===== src/rtl/tms34020_mm_seq_if.sv =====
// Register-file and memory-bus ports owned by the multi-register move sequencer.
// master = sequencer side, slave = register file / memory side.
interface tms34020_mm_seq_if;
    logic [4:0]  RA_A;
    logic [31:0] RA_Q;
    logic [4:0]  RB_A;
    logic [31:0] RB_Q;
    logic [4:0]  WA_A;
    logic [31:0] WA_D;
    logic        WA_WE;
    logic        MEM_REQ;
    logic        MEM_WE;
    logic [31:0] MEM_ADDR;
    logic [31:0] MEM_WDATA;
    logic [31:0] MEM_RDATA;
    logic        MEM_ACK;

    modport master (
        output RA_A, RB_A, WA_A, WA_D, WA_WE,
        output MEM_REQ, MEM_WE, MEM_ADDR, MEM_WDATA,
        input  RA_Q, RB_Q, MEM_RDATA, MEM_ACK
    );

    modport slave (
        input  RA_A, RB_A, WA_A, WA_D, WA_WE,
        input  MEM_REQ, MEM_WE, MEM_ADDR, MEM_WDATA,
        output RA_Q, RB_Q, MEM_RDATA, MEM_ACK
    );
endinterface


===== src/rtl/tms34020_mm_seq.sv =====
// TMS34020 MMTM/MMFM sequencer: walks a 16-bit register mask, moving one
// register per memory transfer, then writes the updated pointer back.
module tms34020_mm_seq #(
    parameter int unsigned STEP = 32
) (
    input  logic                     CLK,
    input  logic                     RST,
    input  logic                     CE,
    input  logic                     START,
    input  logic                     DIR,
    input  logic                     RFILE,
    input  logic [3:0]               PTR_A,
    input  logic [15:0]              MASK,
    output logic                     BUSY,
    output logic                     DONE,
    tms34020_mm_seq_if.master        bus
);

    localparam logic [31:0] STEP_V = 32'(STEP);

    typedef enum logic [1:0] {S_IDLE, S_PTR, S_XFER, S_FINAL} state_t;

    state_t      state, state_n;
    logic [31:0] ptr_r;
    logic [15:0] rem_r;
    logic [3:0]  cur_r;
    logic        dir_r;
    logic        rfile_r;
    logic [3:0]  pa_r;
    logic [15:0] rem_clr;

    function automatic logic [3:0] hi_bit(input logic [15:0] m);
        logic [3:0] r;
        r = '0;
        for (int unsigned i = 0; i < 16; i++)
            if (m[i]) r = 4'(i);
        return r;
    endfunction

    function automatic logic [3:0] lo_bit(input logic [15:0] m);
        logic [3:0] r;
        r = '0;
        for (int unsigned i = 16; i > 0; i--)
            if (m[i-1]) r = 4'(i - 1);
        return r;
    endfunction

    // Stores walk the list top-down (pre-decrement), loads bottom-up (post-increment).
    function automatic logic [3:0] pick(input logic d, input logic [15:0] m);
        return d ? lo_bit(m) : hi_bit(m);
    endfunction

    assign rem_clr = rem_r & ~(16'd1 << cur_r);

    always_ff @(posedge CLK) begin
        if (RST)
            state <= S_IDLE;
        else if (CE)
            state <= state_n;
    end

    always_comb begin
        state_n = state;
        case (state)
            S_IDLE:  if (START) state_n = S_PTR;
            S_PTR:   state_n = (rem_r == '0) ? S_FINAL : S_XFER;
            S_XFER:  if (bus.MEM_ACK) state_n = (rem_clr == '0) ? S_FINAL : S_XFER;
            S_FINAL: state_n = S_IDLE;
            default: state_n = S_IDLE;
        endcase
    end

    always_ff @(posedge CLK) begin
        if (RST) begin
            ptr_r   <= '0;
            rem_r   <= '0;
            cur_r   <= '0;
            dir_r   <= 1'b0;
            rfile_r <= 1'b0;
            pa_r    <= '0;
        end else if (CE) begin
            case (state)
                S_IDLE: begin
                    if (START) begin
                        dir_r   <= DIR;
                        rfile_r <= RFILE;
                        pa_r    <= PTR_A;
                        rem_r   <= MASK;
                    end
                end
                S_PTR: begin
                    ptr_r <= bus.RA_Q;
                    cur_r <= pick(dir_r, rem_r);
                end
                S_XFER: begin
                    if (bus.MEM_ACK) begin
                        rem_r <= rem_clr;
                        cur_r <= pick(dir_r, rem_clr);
                        ptr_r <= dir_r ? ptr_r + STEP_V : ptr_r - STEP_V;
                    end
                end
                default: ;
            endcase
        end
    end

    always_comb begin
        BUSY          = (state != S_IDLE);
        DONE          = 1'b0;
        bus.RA_A      = {rfile_r, pa_r};
        bus.RB_A      = {rfile_r, cur_r};
        bus.WA_A      = '0;
        bus.WA_D      = '0;
        bus.WA_WE     = 1'b0;
        bus.MEM_REQ   = 1'b0;
        bus.MEM_WE    = 1'b0;
        bus.MEM_ADDR  = '0;
        bus.MEM_WDATA = '0;
        case (state)
            S_XFER: begin
                bus.MEM_REQ = 1'b1;
                if (dir_r) begin
                    bus.MEM_ADDR = ptr_r;
                    if (bus.MEM_ACK) begin
                        bus.WA_WE = 1'b1;
                        bus.WA_A  = {rfile_r, cur_r};
                        bus.WA_D  = bus.MEM_RDATA;
                    end
                end else begin
                    bus.MEM_WE    = 1'b1;
                    bus.MEM_ADDR  = ptr_r - STEP_V;
                    bus.MEM_WDATA = bus.RB_Q;
                end
            end
            S_FINAL: begin
                DONE      = 1'b1;
                bus.WA_WE = 1'b1;
                bus.WA_A  = {rfile_r, pa_r};
                bus.WA_D  = ptr_r;
            end
            default: ;
        endcase
    end

endmodule

===== src/flat_wrapper.sv =====
// flat-port wrapper written by rule: the top's interface ports become plain ports
module tms34020_mm_seq_flat 
#(
    parameter int unsigned STEP = 32
)
  (CLK, RST, CE, START, DIR, RFILE, PTR_A, MASK, BUSY, DONE, bus_RA_A, bus_RB_A, bus_WA_A, bus_WA_D, bus_WA_WE, bus_MEM_REQ, bus_MEM_WE, bus_MEM_ADDR, bus_MEM_WDATA, bus_RA_Q, bus_RB_Q, bus_MEM_RDATA, bus_MEM_ACK);
  tms34020_mm_seq_if bus_i ();
  input  logic CLK;
  input  logic RST;
  input  logic CE;
  input  logic START;
  input  logic DIR;
  input  logic RFILE;
  input  logic [3:0] PTR_A;
  input  logic [15:0] MASK;
  output logic BUSY;
  output logic DONE;
  output wire logic [$bits(bus_i.RA_A)-1:0] bus_RA_A;
  output wire logic [$bits(bus_i.RB_A)-1:0] bus_RB_A;
  output wire logic [$bits(bus_i.WA_A)-1:0] bus_WA_A;
  output wire logic [$bits(bus_i.WA_D)-1:0] bus_WA_D;
  output wire logic [$bits(bus_i.WA_WE)-1:0] bus_WA_WE;
  output wire logic [$bits(bus_i.MEM_REQ)-1:0] bus_MEM_REQ;
  output wire logic [$bits(bus_i.MEM_WE)-1:0] bus_MEM_WE;
  output wire logic [$bits(bus_i.MEM_ADDR)-1:0] bus_MEM_ADDR;
  output wire logic [$bits(bus_i.MEM_WDATA)-1:0] bus_MEM_WDATA;
  input wire logic [$bits(bus_i.RA_Q)-1:0] bus_RA_Q;
  input wire logic [$bits(bus_i.RB_Q)-1:0] bus_RB_Q;
  input wire logic [$bits(bus_i.MEM_RDATA)-1:0] bus_MEM_RDATA;
  input wire logic [$bits(bus_i.MEM_ACK)-1:0] bus_MEM_ACK;
  assign bus_RA_A = bus_i.RA_A;
  assign bus_RB_A = bus_i.RB_A;
  assign bus_WA_A = bus_i.WA_A;
  assign bus_WA_D = bus_i.WA_D;
  assign bus_WA_WE = bus_i.WA_WE;
  assign bus_MEM_REQ = bus_i.MEM_REQ;
  assign bus_MEM_WE = bus_i.MEM_WE;
  assign bus_MEM_ADDR = bus_i.MEM_ADDR;
  assign bus_MEM_WDATA = bus_i.MEM_WDATA;
  assign bus_i.RA_Q = bus_RA_Q;
  assign bus_i.RB_Q = bus_RB_Q;
  assign bus_i.MEM_RDATA = bus_MEM_RDATA;
  assign bus_i.MEM_ACK = bus_MEM_ACK;
  tms34020_mm_seq #(.STEP(STEP)) u_core (.CLK(CLK), .RST(RST), .CE(CE), .START(START), .DIR(DIR), .RFILE(RFILE), .PTR_A(PTR_A), .MASK(MASK), .BUSY(BUSY), .DONE(DONE), .bus(bus_i));
endmodule

===== config.mk =====
export PLATFORM = ihp-sg13g2
export DESIGN_NAME = tms34020_mm_seq_flat
export DESIGN_NICKNAME = d
export VERILOG_FILES = /design/src/rtl/tms34020_mm_seq_if.sv /design/src/rtl/tms34020_mm_seq.sv /design/src/flat_wrapper.sv
export SDC_FILE = /design/constraint.sdc
export NUM_CORES = 1
export LEC_CHECK = 0
export BUFFER_PORTS_ARGS = -buffer_cell sg13g2_buf_1
export CELL_PAD_IN_SITES_DETAIL_PLACEMENT = 0
export CELL_PAD_IN_SITES_GLOBAL_PLACEMENT = 1
export CORE_ASPECT_RATIO = 1.25
export CORE_UTILIZATION = 29
export CTS_BUF_LIST = sg13g2_buf_8
export DETAILED_ROUTE_END_ITERATION = 6
export PLACE_DENSITY_LB_ADDON = 0.12
export SYNTH_ARGS = -nofsm -noshare
export SYNTH_HDL_FRONTEND = slang
export SYNTH_SLANG_ARGS = --single-unit

===== constraint.sdc =====
create_clock -name CLK -period 2.3 [get_ports CLK]
set_input_delay 0.23 -clock CLK [delete_from_list [all_inputs] [get_ports CLK]]
set_output_delay 0.23 -clock CLK [all_outputs]
set_load 0.05 [all_outputs]

===== ihp-sg13g2_excerpts/config.mk =====
# Some lines of ihp-sg13g2/config.mk
# A value set with ?= is a default, which the design's own settings replace.
export DONT_USE_CELLS += \
sg13g2_lgcp_1 \
sg13g2_sighold \
sg13g2_slgcp_1 \
sg13g2_dfrbp_2
export IO_PLACER_V ?= Metal2
export IO_PLACER_H ?= Metal3
export CORE_MARGIN ?= 17.5
export PLACE_DENSITY ?= 0.65
export MIN_ROUTING_LAYER    ?= Metal2
export MAX_ROUTING_LAYER    ?= Metal5

===== ihp-sg13g2_excerpts/tech.lef =====
# Some lines of ihp-sg13g2/lef/sg13g2_tech.lef
LAYER Metal1
  TYPE ROUTING ;
  DIRECTION HORIZONTAL ;
  PITCH 0.42 ;
  WIDTH 0.16 ;
END Metal1
LAYER Metal2
  TYPE ROUTING ;
  DIRECTION VERTICAL ;
  PITCH 0.48 ;
  WIDTH 0.20 ;
END Metal2
LAYER Metal3
  TYPE ROUTING ;
  DIRECTION HORIZONTAL ;
  PITCH 0.42 ;
  WIDTH 0.20 ;
END Metal3
LAYER Metal4
  TYPE ROUTING ;
  DIRECTION VERTICAL ;
  PITCH 0.48 ;
  WIDTH 0.20 ;
END Metal4
LAYER Metal5
  TYPE ROUTING ;
  DIRECTION HORIZONTAL ;
  PITCH 0.42 ;
  WIDTH 0.20 ;
END Metal5
# Some lines of ihp-sg13g2/lef/sg13g2_stdcell.lef
SITE CoreSite
  CLASS CORE ;
  SIZE 0.48 BY 3.78 ;
END CoreSite

===== ihp-sg13g2_excerpts/setRC.tcl =====
# Some lines of ihp-sg13g2/setRC.tcl
# Resistance in kohm and capacitance in pF, per um of wire. Final timing uses extracted values instead.
set_layer_rc -layer Metal2 -resistance 2.53519E-03 -capacitance 1.69121E-04
set_layer_rc -layer Metal3 -resistance 1.54329E-03 -capacitance 1.82832E-04
set_layer_rc -layer Metal4 -resistance 6.31424E-04 -capacitance 1.66454E-04
set_layer_rc -layer Metal5 -resistance 6.84051E-04 -capacitance 8.57431E-05
set_wire_rc -signal -resistance 2.07259E-03 -capacitance 1.73072E-04
set_wire_rc -clock -resistance 2.48603E-03 -capacitance 1.44812E-04

===== ihp-sg13g2_excerpts/cells.lib =====
/* Parts of the Liberty data used for synthesis and timing (excerpt, values as in the source).
   Cells: for some kinds of gate, the type with the most instances after synthesis of run 1. It also
   covers part of the worst setup path after synthesis of run 1. Some of that path's arcs have their
   delay table, in full. The other tables are samples, cut to their first index points. Everything
   else is left out. */
/* ihp-sg13g2/lib/sg13g2_stdcell_typ_1p20V_25C.lib */
library (sg13g2_stdcell_typ_1p20V_25C) {
  delay_model : table_lookup;
  capacitive_load_unit (1,pf);
  leakage_power_unit : "1pW";
  time_unit : "1ns";
  voltage_unit : "1V";
  nom_temperature : 25;
  nom_voltage : 1.2;
  operating_conditions (sg13g2_stdcell_typ_1p20V_25C) {
    process : 1;
    temperature : 25;
    voltage : 1.2;
  }
  power_lut_template (POWER_7x7ds1) {
    variable_1 : input_transition_time;
    variable_2 : total_output_net_capacitance;
  }
  lu_table_template (TIMING_DELAY_7x7ds1) {
    variable_1 : input_net_transition;
    variable_2 : total_output_net_capacitance;
  }
  cell (sg13g2_a21oi_1) {
    area : 9.072;
    cell_leakage_power : 114.477;
    pin (Y) {
      direction : "output";
      function : "!((A1*A2)+B1)";
      internal_power () {
        related_pin : "B1";
        rise_power (POWER_7x7ds1) {
          index_1 ("0.0186, 0.0966, 0.174");
          index_2 ("0.001, 0.0234, 0.039");
          values ( \
            "0.00220478, 0.00264468, 0.0026041", \
            "0.00214634, 0.00240001, 0.00244723", \
            "0.00229774, 0.00232475, 0.00238325" \
          );
        }
      }
    }
    pin (A1) {
      direction : "input";
      capacitance : 0.00301392;
    }
    pin (A2) {
      direction : "input";
      capacitance : 0.00304949;
    }
    pin (B1) {
      direction : "input";
      capacitance : 0.00287829;
    }
  }
  cell (sg13g2_buf_1) {
    area : 7.2576;
    cell_leakage_power : 110.317;
    pin (X) {
      direction : "output";
      function : "A";
    }
    pin (A) {
      direction : "input";
      capacitance : 0.00226339;
    }
  }
  cell (sg13g2_dfrbpq_1) {
    area : 48.9888;
    pin (Q) {
      direction : "output";
      function : "IQ";
      timing () {
        related_pin : "CLK";
        timing_sense : non_unate;
        timing_type : rising_edge;
        cell_fall (TIMING_DELAY_7x7ds1) {
          index_1 ("0.0186, 0.0966, 0.174, 0.3294, 0.6408, 1.263, 2.5074");
          index_2 ("0.001, 0.0234, 0.039, 0.0648, 0.108, 0.18, 0.3");
          values ( \
            "0.154285, 0.209118, 0.243731, 0.300859, 0.396453, 0.555453, 0.820278", \
            "0.191894, 0.246853, 0.281603, 0.338701, 0.434144, 0.593605, 0.857955", \
            "0.217177, 0.272107, 0.306819, 0.363899, 0.459339, 0.618299, 0.883161", \
            "0.253708, 0.308658, 0.343414, 0.400468, 0.495945, 0.654813, 0.919667", \
            "0.304544, 0.359502, 0.394272, 0.451322, 0.546755, 0.705678, 0.97054", \
            "0.373717, 0.428682, 0.463415, 0.520528, 0.615938, 0.774976, 1.03977", \
            "0.460282, 0.51517, 0.549932, 0.607023, 0.702482, 0.861511, 1.12629" \
          );
        }
      }
    }
    pin (CLK) {
      direction : "input";
      capacitance : 0.00276968;
    }
    pin (D) {
      direction : "input";
      capacitance : 0.00141962;
    }
    pin (RESET_B) {
      direction : "input";
      capacitance : 0.00508666;
    }
    ff (IQ,IQN) {
      clear : "RESET_B'";
      clocked_on : "CLK";
      next_state : "D";
    }
  }
  cell (sg13g2_nand2_1) {
    area : 7.2576;
    cell_leakage_power : 81.2456;
    pin (Y) {
      direction : "output";
      function : "!(A*B)";
    }
    pin (A) {
      direction : "input";
      capacitance : 0.00288593;
    }
    pin (B) {
      direction : "input";
      capacitance : 0.00297812;
    }
  }
  cell (sg13g2_nor2_1) {
    area : 7.2576;
    cell_leakage_power : 82.9235;
    pin (Y) {
      direction : "output";
      function : "!(A+B)";
      timing () {
        related_pin : "B";
        timing_sense : negative_unate;
        timing_type : combinational;
        cell_rise (TIMING_DELAY_7x7ds1) {
          index_1 ("0.0186, 0.0966, 0.174, 0.3294, 0.6408, 1.263, 2.5074");
          index_2 ("0.001, 0.0234, 0.039, 0.0648, 0.108, 0.18, 0.3");
          values ( \
            "0.0354437, 0.167884, 0.257977, 0.406183, 0.654438, 1.06774, 1.75696", \
            "0.0583183, 0.203188, 0.293381, 0.442158, 0.690831, 1.10461, 1.79402", \
            "0.0706742, 0.236449, 0.327929, 0.476635, 0.725244, 1.14, 1.82824", \
            "0.0875366, 0.294866, 0.395804, 0.54924, 0.798443, 1.21217, 1.90141", \
            "0.110238, 0.382659, 0.507416, 0.682432, 0.944948, 1.36212, 2.05097", \
            "0.139966, 0.503209, 0.664244, 0.885028, 1.19355, 1.64636, 2.34522", \
            "0.178398, 0.659607, 0.878351, 1.16965, 1.5666, 2.11326, 2.89652" \
          );
        }
      }
    }
    pin (A) {
      direction : "input";
      capacitance : 0.00304068;
    }
    pin (B) {
      direction : "input";
      capacitance : 0.00291906;
    }
  }
  cell (sg13g2_o21ai_1) {
    area : 9.072;
    cell_leakage_power : 126.64;
    pin (Y) {
      direction : "output";
      function : "!((A1+A2)*B1)";
    }
    pin (A1) {
      direction : "input";
      capacitance : 0.00337155;
    }
    pin (A2) {
      direction : "input";
      capacitance : 0.0033406;
    }
    pin (B1) {
      direction : "input";
      capacitance : 0.00320963;
    }
  }
}

== After elaboration in Yosys (flattened, before gate mapping) ==
Index checks and enable logic that the tools add are counted.

* Register bits: 60
* Input bits: 123
* Output and inout port bits: 116
* Logic and storage cells: 121

* Add/sub/neg operators: 2
* Eq/ne operators: 5
* Shift operators: 1
* Multiplexer cells: 94
* Bitwise gates (word level): 2
* Reductions and logical operators: 10

{| class="wikitable"
|+ Operators by type and width
! cell !! count
|-
| $mux 32 || 8
|-
| $mux 4 || 51
|-
| $pmux 32 s2 || 2
|-
| $add 32x6->32 const B || 1
|-
| $logic_not 16->1 || 2
|-
| $mux 16 || 2
|-
| $pmux 16 s2 || 1
|-
| $sub 32x6->32 const B || 1
|-
| $mux 3 || 8
|-
| $and 16x16->16 || 1
|-
| $not 16->16 || 1
|-
| $shl 1x4->16 const A || 1
|-
| $mux 2 || 6
|-
| $mux 1 || 10
|-
| $mux 5 || 2
|-
| $pmux 5 s2 || 1
|-
| $reduce_and 3->1 || 3
|-
| $pmux 2 s4 || 1
|-
| $pmux 4 s2 || 1
|-
| $reduce_bool 2->1 || 3
|-
| $eq 2x2->1 const B || 2
|-
| $ne 2x2->1 const B || 2
|-
| $reduce_and 4->1 || 1
|-
| $eq 2x1->1 const B || 1
|-
| 2 further kinds || 2
|}

== Logic depth before layout (Yosys ltp) ==
Gate-level depths: netlist of run 1.

* Word-level depth: 22
* Depth in mapped cells: 10
* Depth with buffers taken out: 9

== Worst setup path before layout of run 1 ==
No wires, ideal clock.

* Kind: flip-flop to output port
* Start: register u_core.ptr_r[8]
* End: output bus_MEM_ADDR[31]
* Data arrival time: 1,536 ps
* Required time: 2,070 ps
* Slack: 534 ps
* Stages on the path, launching flop included: 10
* Buffers on the path: 3
* Path through: dfrbpq_1 > buf_16 > nor4_2 > nand4_1 > buf_4 > or3_2 > buf_4 > nor3_2 > xnor2_1 > nor2_1

* Word-level cells in the longest chain between the ends: 3

{| class="wikitable"
|+ RTL lines
! element !! line !! text
|-
| start: declaration || tms34020_mm_seq.sv:24 || <nowiki>logic [31:0] ptr_r;</nowiki>
|-
| start signal: assignment || tms34020_mm_seq.sv:92 || <nowiki>ptr_r <= bus.RA_Q;</nowiki>
|-
| start signal: assignment || tms34020_mm_seq.sv:99 || <nowiki>ptr_r <= dir_r ? ptr_r + STEP_V : ptr_r - STEP_V;</nowiki>
|-
| $sub 32x6->32 || tms34020_mm_seq.sv:131 || <nowiki>bus.MEM_ADDR = ptr_r - STEP_V;</nowiki>
|-
| $mux 32 || tms34020_mm_seq.sv:122 || <nowiki>if (dir_r) begin</nowiki>
|-
| $mux 32 || tms34020_mm_seq.sv:119 || <nowiki>case (state)</nowiki>
|-
| end: declaration || flat_wrapper.sv:25 || <nowiki>output wire logic [$bits(bus_i.MEM_ADDR)-1:0] bus_MEM_ADDR;</nowiki>
|}

Every way passes these cells.

== Worst setup path in the final report of run 1 ==
* Start: register u_core.ptr_r[5]
* End: output bus_MEM_ADDR[27]

Same word-level chain as after synthesis.

== Cells and area after synthesis of run 1, for the excerpt's cell types ==
{| class="wikitable"
|+ Instances and area
! library cell !! count !! total area (µm²)
|-
| a21oi_1 || 100 || 907.2
|-
| nor2_1 || 87 || 631.4
|-
| buf_1 || 80 || 580.6
|-
| nand2_1 || 71 || 515.3
|-
| o21ai_1 || 68 || 616.9
|-
| dfrbpq_1 || 60 || 2,939.3
|-
| other types (32) || 484 || 5,121.6
|-
| total || 950 || 11,312.3
|}

== Slew, load and delay along the worst setup path after synthesis of run 1 ==
No wires, ideal clock.

* Kind: flip-flop to output port
* Clock arrival at the launching flip-flop: 0.0000 ns

{| class="wikitable"
|+ Arcs
! library cell !! timing arc !! edge in and out !! slew at the input (ns) !! load (pF) !! cell delay (ns)
|-
| dfrbpq_1 || CLK->Q || rise->fall || 0.0000 || 0.0168 || 0.1839
|-
| buf_16 || A->X || fall->fall || 0.0597 || 0.0307 || 0.0880
|-
| nor4_2 || D->Y || fall->rise || 0.0231 || 0.0254 || 0.2119
|-
| nand4_1 || C->Y || rise->fall || 0.2714 || 0.0036 || 0.1624
|-
| buf_4 || A->X || fall->fall || 0.1002 || 0.0287 || 0.1205
|-
| or3_2 || A->X || fall->fall || 0.0389 || 0.0036 || 0.1793
|-
| buf_4 || A->X || fall->fall || 0.0420 || 0.0168 || 0.0847
|-
| nor3_2 || C->Y || fall->rise || 0.0286 || 0.0109 || 0.0942
|-
| xnor2_1 || B->Y || rise->fall || 0.1091 || 0.0028 || 0.0790
|-
| nor2_1 || B->Y || fall->rise || 0.0427 || 0.0500 || 0.3322
|}

* Data arrival time: 1.5361 ns
* Required time: 2.0700 ns
* Slack: 0.5339 ns

==> summary.txt, run 1 <==
Synth
  – Synth top area cells: dfrbpq_1 26%, a21oi_1 8.0%, a22oi_1 5.8%
  – YS warnings: 1
  – Mapped Cells: 950
  – Synth Flop Type: dfrbpq_1
  – Netlist Area Pre-Place: 0.0113 mm²
  – Synth top area share: 26.0%
  – Yosys cell types: 38
  – Post-synth top area cell: dfrbpq_1
  – Seq/Total Area, Yosys: 26.0%
  – Yosys reg bits: 60
  – Syn avg cell area: ~12 µm²

Clock tree
  – Hold-fix buffers, CTS: 0
  – Clock transition at path regs: 0.03 ns
  – Worst skew pair latency: 0.23 ns
  – TritonCTS clock tree: built
  – Total CTS buffers: 17
  – Post-CTS sizing: 0
  – CTS Root Cell: buf_8
  – Sink Count: 60
  – Post-CTS Setup Inserts: 0
  – Maximum buffer depth of the clock tree: 2
  – Htree depth: 4

Finish
  – Share of post-route cells with drive strength above 1: a little under a tenth
  – Nets: about 1.4k
  – Fillers: 2,662
  – ANT cells: 0
  – FF/Latch Area: 0.00294 mm²
  – Post-route cell area: 0.0149 mm²
  – Area Growth Syn to Fin: 31.9%
  – Footprint of the multi-input gates: between 0.006 and 0.007 mm²

Flow run
  – Max_cap viols: 0

Die
  – Starting Density: 29.3%
  – Die height: 256 µm
  – Chip width: between 200 and 250 µm
  – Rows: 58
  – I/O pin total: 239
  – N_taps: 0
  – CORE AREA: 0.0386 mm²
  – DIE AREA: ~0.054 mm²

Worst setup path
  – Slowest cell on the critical path: nor4_2
  – Setup CP Type: register to output port
  – Crit path cell chain: nor4_2 -> nand4_1 -> buf_1 -> nor4_2 -> nand2b_2 -> xor2_1 -> nor2_1 -> buf_8
  – Critical path capture point type: output port
  – Crit path largest cell delay: 0.32 ns
  – WP data arrival: 1.85 ns
  – Crit-path most repeated cell: nor4_2
  – Startpoint types: register
  – Max FO, Critical Path: 8
  – CP required: 2.07 ns

Timing
  – Slew Viols, Final: 0
  – Max-fanout violation count: 1
  – Worst Skew: around 0.0043 ns
  – Slew @ Worst Pin: 0.387 ns
  – Relative slew margins: a little over four fifths
  – Final worst-path cycle share: between 90% and 100%
  – Minimum clock period: 2.08 ns
  – Max Fclk: 482 MHz
  – Final setup viols: 0
  – Final hold violations: 0
  – RSZ-0062 raised after global routing: false
  – Fin Setup TNS: 0 ns

Drt
  – Vias/cell: 5.89
  – First DRT Iteration DRCs: 425
  – Vias: 7,454
  – Number of routed nets with antenna violations: 0
  – DRC: 0
  – Drt pass-1 iters: 4
  – Drt total wl: 36,700 µm
  – Wire per inst: 29.0 µm

GRT
  – Initial antenna violation count: 0
  – Vias in the first global route: around 7.4k
  – Largest net degree at the start of global routing: 17
  – GRT overflow: 0
  – GRT Total Usage: 8.95%
  – First-pass GRT wire length: about 54,000 µm

Pwr
  – Power consumption: 3.39 mW
  – Static leakage: 1540 nW
  – Worst VDD drop: 3250 µV
  – P per Cell Area: 227 mW/mm²

Placement
  – IO buf count: ~240
  – Final Wtd Congestion: 0.508
  – Total placed instance area: 0.0145 mm²
  – DP HPWL: 30,700 µm

Outcome
  – Outcome: finished with violations
  – Failing checks: fanout limit

Worst hold path
  – Hold Path Class: primary input to register
==> cells in the mapped netlist (11+ instances only) <==
cell type  number
o21ai_1        68
and2_1         55
nand2_1        71
nor2_1         87
buf_1          80
or2_1          21
nand3_1        31
nand2b_1       22
nand4_1        12
buf_4          16
inv_1          61
a22oi_1        61
nor3_1         29
xnor2_1        11
a21o_1         22
a21oi_1       100
and3_1         12
mux2_1         19
nor2b_1        28
dfrbpq_1       60
a221oi_1       11
buf_2          17
==> metrics by stage <==
stage | utilization (%) | setup WS [ns] | hold slack (ns) | cells
global route | 38.6 | 0.0499 | 0.133 | 1266
global placement | 37.6 | 0.417 | 0.300 | 1245
CTS | 38.6 | 0.200 | 0.132 | 1266
finish | 38.6 | 0.225 | 0.169 | 1266
floorplan | - | 0.534 | 0.292 | 1009
detailed placement | 37.6 | 0.453 | 0.313 | 1245
==> kinds of logic after synthesis <==
logic type | after synthesis | synth area share [%]
multiplexers | 20 | 3.22
AND/OR/NAND/NOR | 411 | 32.9
buffers and inverters | 176 | 12.1
flip-flops | 60 | 26.0
AO/OA/AOI/OAI | 265 | 23.6
other | 1 | 0.0642
XOR/XNOR | 17 | 2.18
==> final timing paths <==
kind / start / to / slack (ns) / cells past startpoint
worst min register to register: u_core.pa_r[1] / u_core.pa_r[1] / 0.32 / 2
worst max register to register: u_core.ptr_r[8] / u_core.ptr_r[21] / 0.43 / 8
worst min-delay path: PTR_A[1] / u_core.pa_r[1] / 0.17 / 3
worst max-delay path: u_core.ptr_r[5] / bus_MEM_ADDR[27] / 0.22 / 8
==> power by group <==
group | internal [mW] | switching (mW)
logic | 0.378 | 0.582
registers | 1.49 | 0.0502
clock network | 0.542 | 0.350
==> layout make-up <==
cell class,count,share of cell area [%]
clock buffer,17,2.69
tie,60,2.92
inverter,61,2.22
timing repair buffer,351,25.4
multi-input combinational,713,46.9
sequential,60,19.7
clock inverter,4,0.146
==> cells in the final DEF, fill, tap and decap left out, types with 8 or more instances in the layout <==
master and count:
buf_8 93, nor2b_1 28, a22oi_1 61, nand3b_1 9, buf_1 270, mux2_1 19, o21ai_1 68, and2_1 55
nor2_1 87, and3_1 12, a221oi_1 11, a21oi_1 100, tiehi 60, dfrbpq_1 60, or2_1 21, inv_1 65
nand2b_1 22, xnor2_1 11, nor3_1 29, nor4_1 8, nand3_1 31, nand2_1 71, a21o_1 22, nand4_1 12
==> worst max-delay path, delay by kind of cell (launching register included) <==
family / cells / cell delay, ns
simple gates: 5 / 0.93
buf+inv: 2 / 0.32
flops: 1 / 0.24
xor+xnor: 1 / 0.12
==> routing by layer <==
layer,global-route usage (%),vias to the layer above,routed length [µm],share of wire [%]
Metal5,0,-,0,0
Metal4,0.0654,0,989,2.7
Metal3,13.7,131,15900,43
Metal2,23.0,3464,19900,54
Metal1,-,3859,-,-
==> state kept, by name, indices dropped and copies added (netlist names) <==
register and count:
u_core.ptr_r 32, u_core.rem_r 16, u_core.cur_r 4, u_core.pa_r 4, u_core.state 2, u_core.dir_r 1, u_core.rfile_r 1
(Power assumes the default switching activity.)
==> inputs of run 2 (changes only) <==
- CORE_ASPECT_RATIO: 1.25 -> not set
- MAX_ROUTING_LAYER: not set -> Metal4
- SETUP_SLACK_MARGIN: not set -> 0.2
==> run 2 against run 1 <==
The run still ends with fanout limit unresolved. Sequential share of layout area decreased by 0.40 points. Final cell count rose by 0.32%. Combinational power is 2.7% higher.
==> summary.txt, run 2 (synthesized netlist as in run 1, its figures left out) <==
Outcome
  – Outcome: finished with violations (unchanged)
  – Failing checks: fanout limit (unchanged)

Timing
  – Final setup viols: 0 (unchanged)
  – Worst hold slack: 0.169 ns (about the same)
  – Fin Setup TNS: 0 ns (unchanged)
  – Relative slew margins: 84.7% (was 84.6%)
  – RSZ-0062 raised after global routing: false (unchanged)
  – Worst Skew: 0.0100 ns (was 0.00434 ns)
  – Max Fclk: 516 MHz (was 482 MHz)
  – Max-fanout violation count: 1 (unchanged)
  – Slew Viols, Final: 0 (unchanged)
  – Slew @ Worst Pin: 0.382 ns (was 0.387 ns)
  – Minimum clock period: 1.94 ns (was 2.08 ns)
  – Final hold violations: 0 (unchanged)
  – Final WS setup: 0.364 ns (was 0.225 ns)
  – Final worst-path cycle share: 84.2% (was 90.2%)

Placement
  – Total placed instance area: 0.0148 mm² (was 0.0145 mm²)
  – DP HPWL: 31,200 µm (was 30,700 µm)
  – Cells after DPL: 1,247 (was 1,245)
  – Final Wtd Congestion: 0.740 (was 0.508)
  – Pre-CTS setup slack: 0.466 ns (was 0.453 ns)
  – IO buf count: 238 (unchanged)

Die
  – CORE AREA: 0.0379 mm² (was 0.0386 mm²)
  – N_taps: 0 (unchanged)
  – Starting Density: 29.8% (was 29.3%)
  – Chip width: 233 µm (was 212 µm)
  – I/O pin total: 239 (unchanged)
  – DIE AREA: 0.0541 mm² (was 0.0542 mm²)
  – Rows: 51 (was 58)
  – Die height: 233 µm (was 256 µm)

Clock tree
  – CTS Root Cell: buf_8 (unchanged)
  – Sink Count: 60 (unchanged)
  – TritonCTS clock tree: built (unchanged)
  – Total CTS buffers: 17 (unchanged)
  – Maximum buffer depth of the clock tree: 2 (unchanged)
  – Worst skew pair latency: 0.23 ns (about the same)
  – Clock transition at path regs: 0.03 ns (about the same)
  – Htree depth: 4 (unchanged)

GRT
  – Routing usage on Metal2: 20.0% (was 23.0%)
  – Vias in the first global route: 7,865 (was 7,425)
  – Metal4 Usage GRT: 0% (was 0.0654%)
  – GRT overflow: 0 (unchanged)
  – Gr busiest metal: Metal2 (unchanged)
  – Largest net degree at the start of global routing: 17 (unchanged)
  – First-pass GRT wire length: 56,400 µm (was 54,400 µm)
  – GRT Total Usage: 12.6% (was 8.95%)
  – Initial antenna violation count: 0 (unchanged)
  – Global routing usage on Metal3: 16.7% (was 13.7%)

Pwr
  – Power consumption: 3.41 mW (was 3.39 mW)
  – Worst VDD drop: 5930 µV (was 3250 µV)
  – Static leakage: 1490 nW (was 1540 nW)
  – P per Cell Area: 224 mW/mm² (was 227 mW/mm²)

Drt
  – Vias: 7,294 (was 7,454)
  – Vias/cell: 5.74 (was 5.89)
  – Drt pass-1 iters: 4 (unchanged)
  – Wire per inst: 29.5 µm (was 29.0 µm)
  – DRC: 0 (unchanged)
  – First DRT Iteration DRCs: 308 (was 425)
  – Drt total wl: 37,500 µm (was 36,700 µm)
  – Number of routed nets with antenna violations: 0 (unchanged)

Worst setup path
  – Critical path capture point type: output port (unchanged)
  – Max FO, Critical Path: 8 (unchanged)
  – Setup CP Type: register to output port (unchanged)
  – WP data arrival: 1.71 ns (was 1.85 ns)
  – Startpoint types: register (unchanged)
  – CP required: 2.07 ns (about the same)

Finish
  – Most frequent cells in the layout: 253 x buf_1, 108 x buf_8, 100 x a21oi_1 (was 270 x buf_1, 100 x a21oi_1, 93 x buf_8)
  – Nets: 1,391 (was 1,387)
  – Register name with the most flops: u_core.ptr_r (unchanged)
  – ANT cells: 0 (unchanged)
  – Final Core Density: 40.2% (was 38.6%)
  – Number of flip-flops in the largest register: 32 (unchanged)
  – Area Growth Syn to Fin: 34.7% (was 31.9%)
  – Share of post-route cells with drive strength above 1: 11.0% (was 9.00%)
  – Commonest non-fill, non-tap cell in the layout: buf_1 (unchanged)
  – Post-route cell area: 0.0152 mm² (was 0.0149 mm²)
  – Post-Layout Cell Count: 1,270 (was 1,266)
  – Biggest regs: u_core.ptr_r x32, u_core.rem_r x16 (unchanged)
  – Fillers: 2,588 (was 2,662)

Flow run
  – Max_cap viols: 0 (unchanged)

Worst hold path
  – Hold Path Class: primary input to register (unchanged)
-- run 2: cell types whose count changed in the layout (fill, tap and decap cells not counted), moves of 3 or more --
cell	delta
buf_2	+6
buf_8	+15
nor2_1	-3
buf_1	-17
nor2_2	+3
-- run 2: final cells by class --
class	instances	area [µm²]	area share [%]
inverter	61	332	2.18
tie	60	435	2.86
clock inverter	4	21.8	0.143
sequential	60	2940	19.3
timing repair buffer	355	4080	26.8
multi-input combinational	713	7020	46.1
clock buffer	17	401	2.63
-- run 2: final timing paths --
path	to	cells past startpoint	start	slack (ns)
worst max-delay path	bus_MEM_ADDR[31]	7	u_core.ptr_r[16]	0.36
worst min-delay path	u_core.rfile_r	3	RFILE	0.17
worst max register to register	u_core.ptr_r[27]	9	u_core.ptr_r[6]	0.47
worst min register to register	u_core.pa_r[0]	2	u_core.pa_r[0]	0.32
-- run 2: metal layers --
metal   part of all wire, %  wire length [µm]  vias up
Metal1                    -                 -     3856
Metal2                   48             18100     3357
Metal3                   51             19100       81
Metal4                 0.81               305        0
Metal5                    0                 0        -
-- run 2: worst max-delay path, stage by stage, from the launching register on --
cell and delay [ns]:
dfrbpq_1 0.27, or3_1 0.24, or4_1 0.29, or3_2 0.25
nor3_2 0.12, xnor2_1 0.09, nor2_1 0.10, buf_8 0.11
-- run 2: timing repair --
action                                  CTS  global route
endpoints found under the setup margin    0            30
hold buffers                              0             0
setup buffers                             0             2
gates resized for setup                   0            10
-- run 2: power breakdown --
part / switching, mW / internal (mW) / total, mW
clock network: 0.348 / 0.542 / 0.891
registers: 0.0511 / 1.49 / 1.54
logic: 0.588 / 0.397 / 0.986
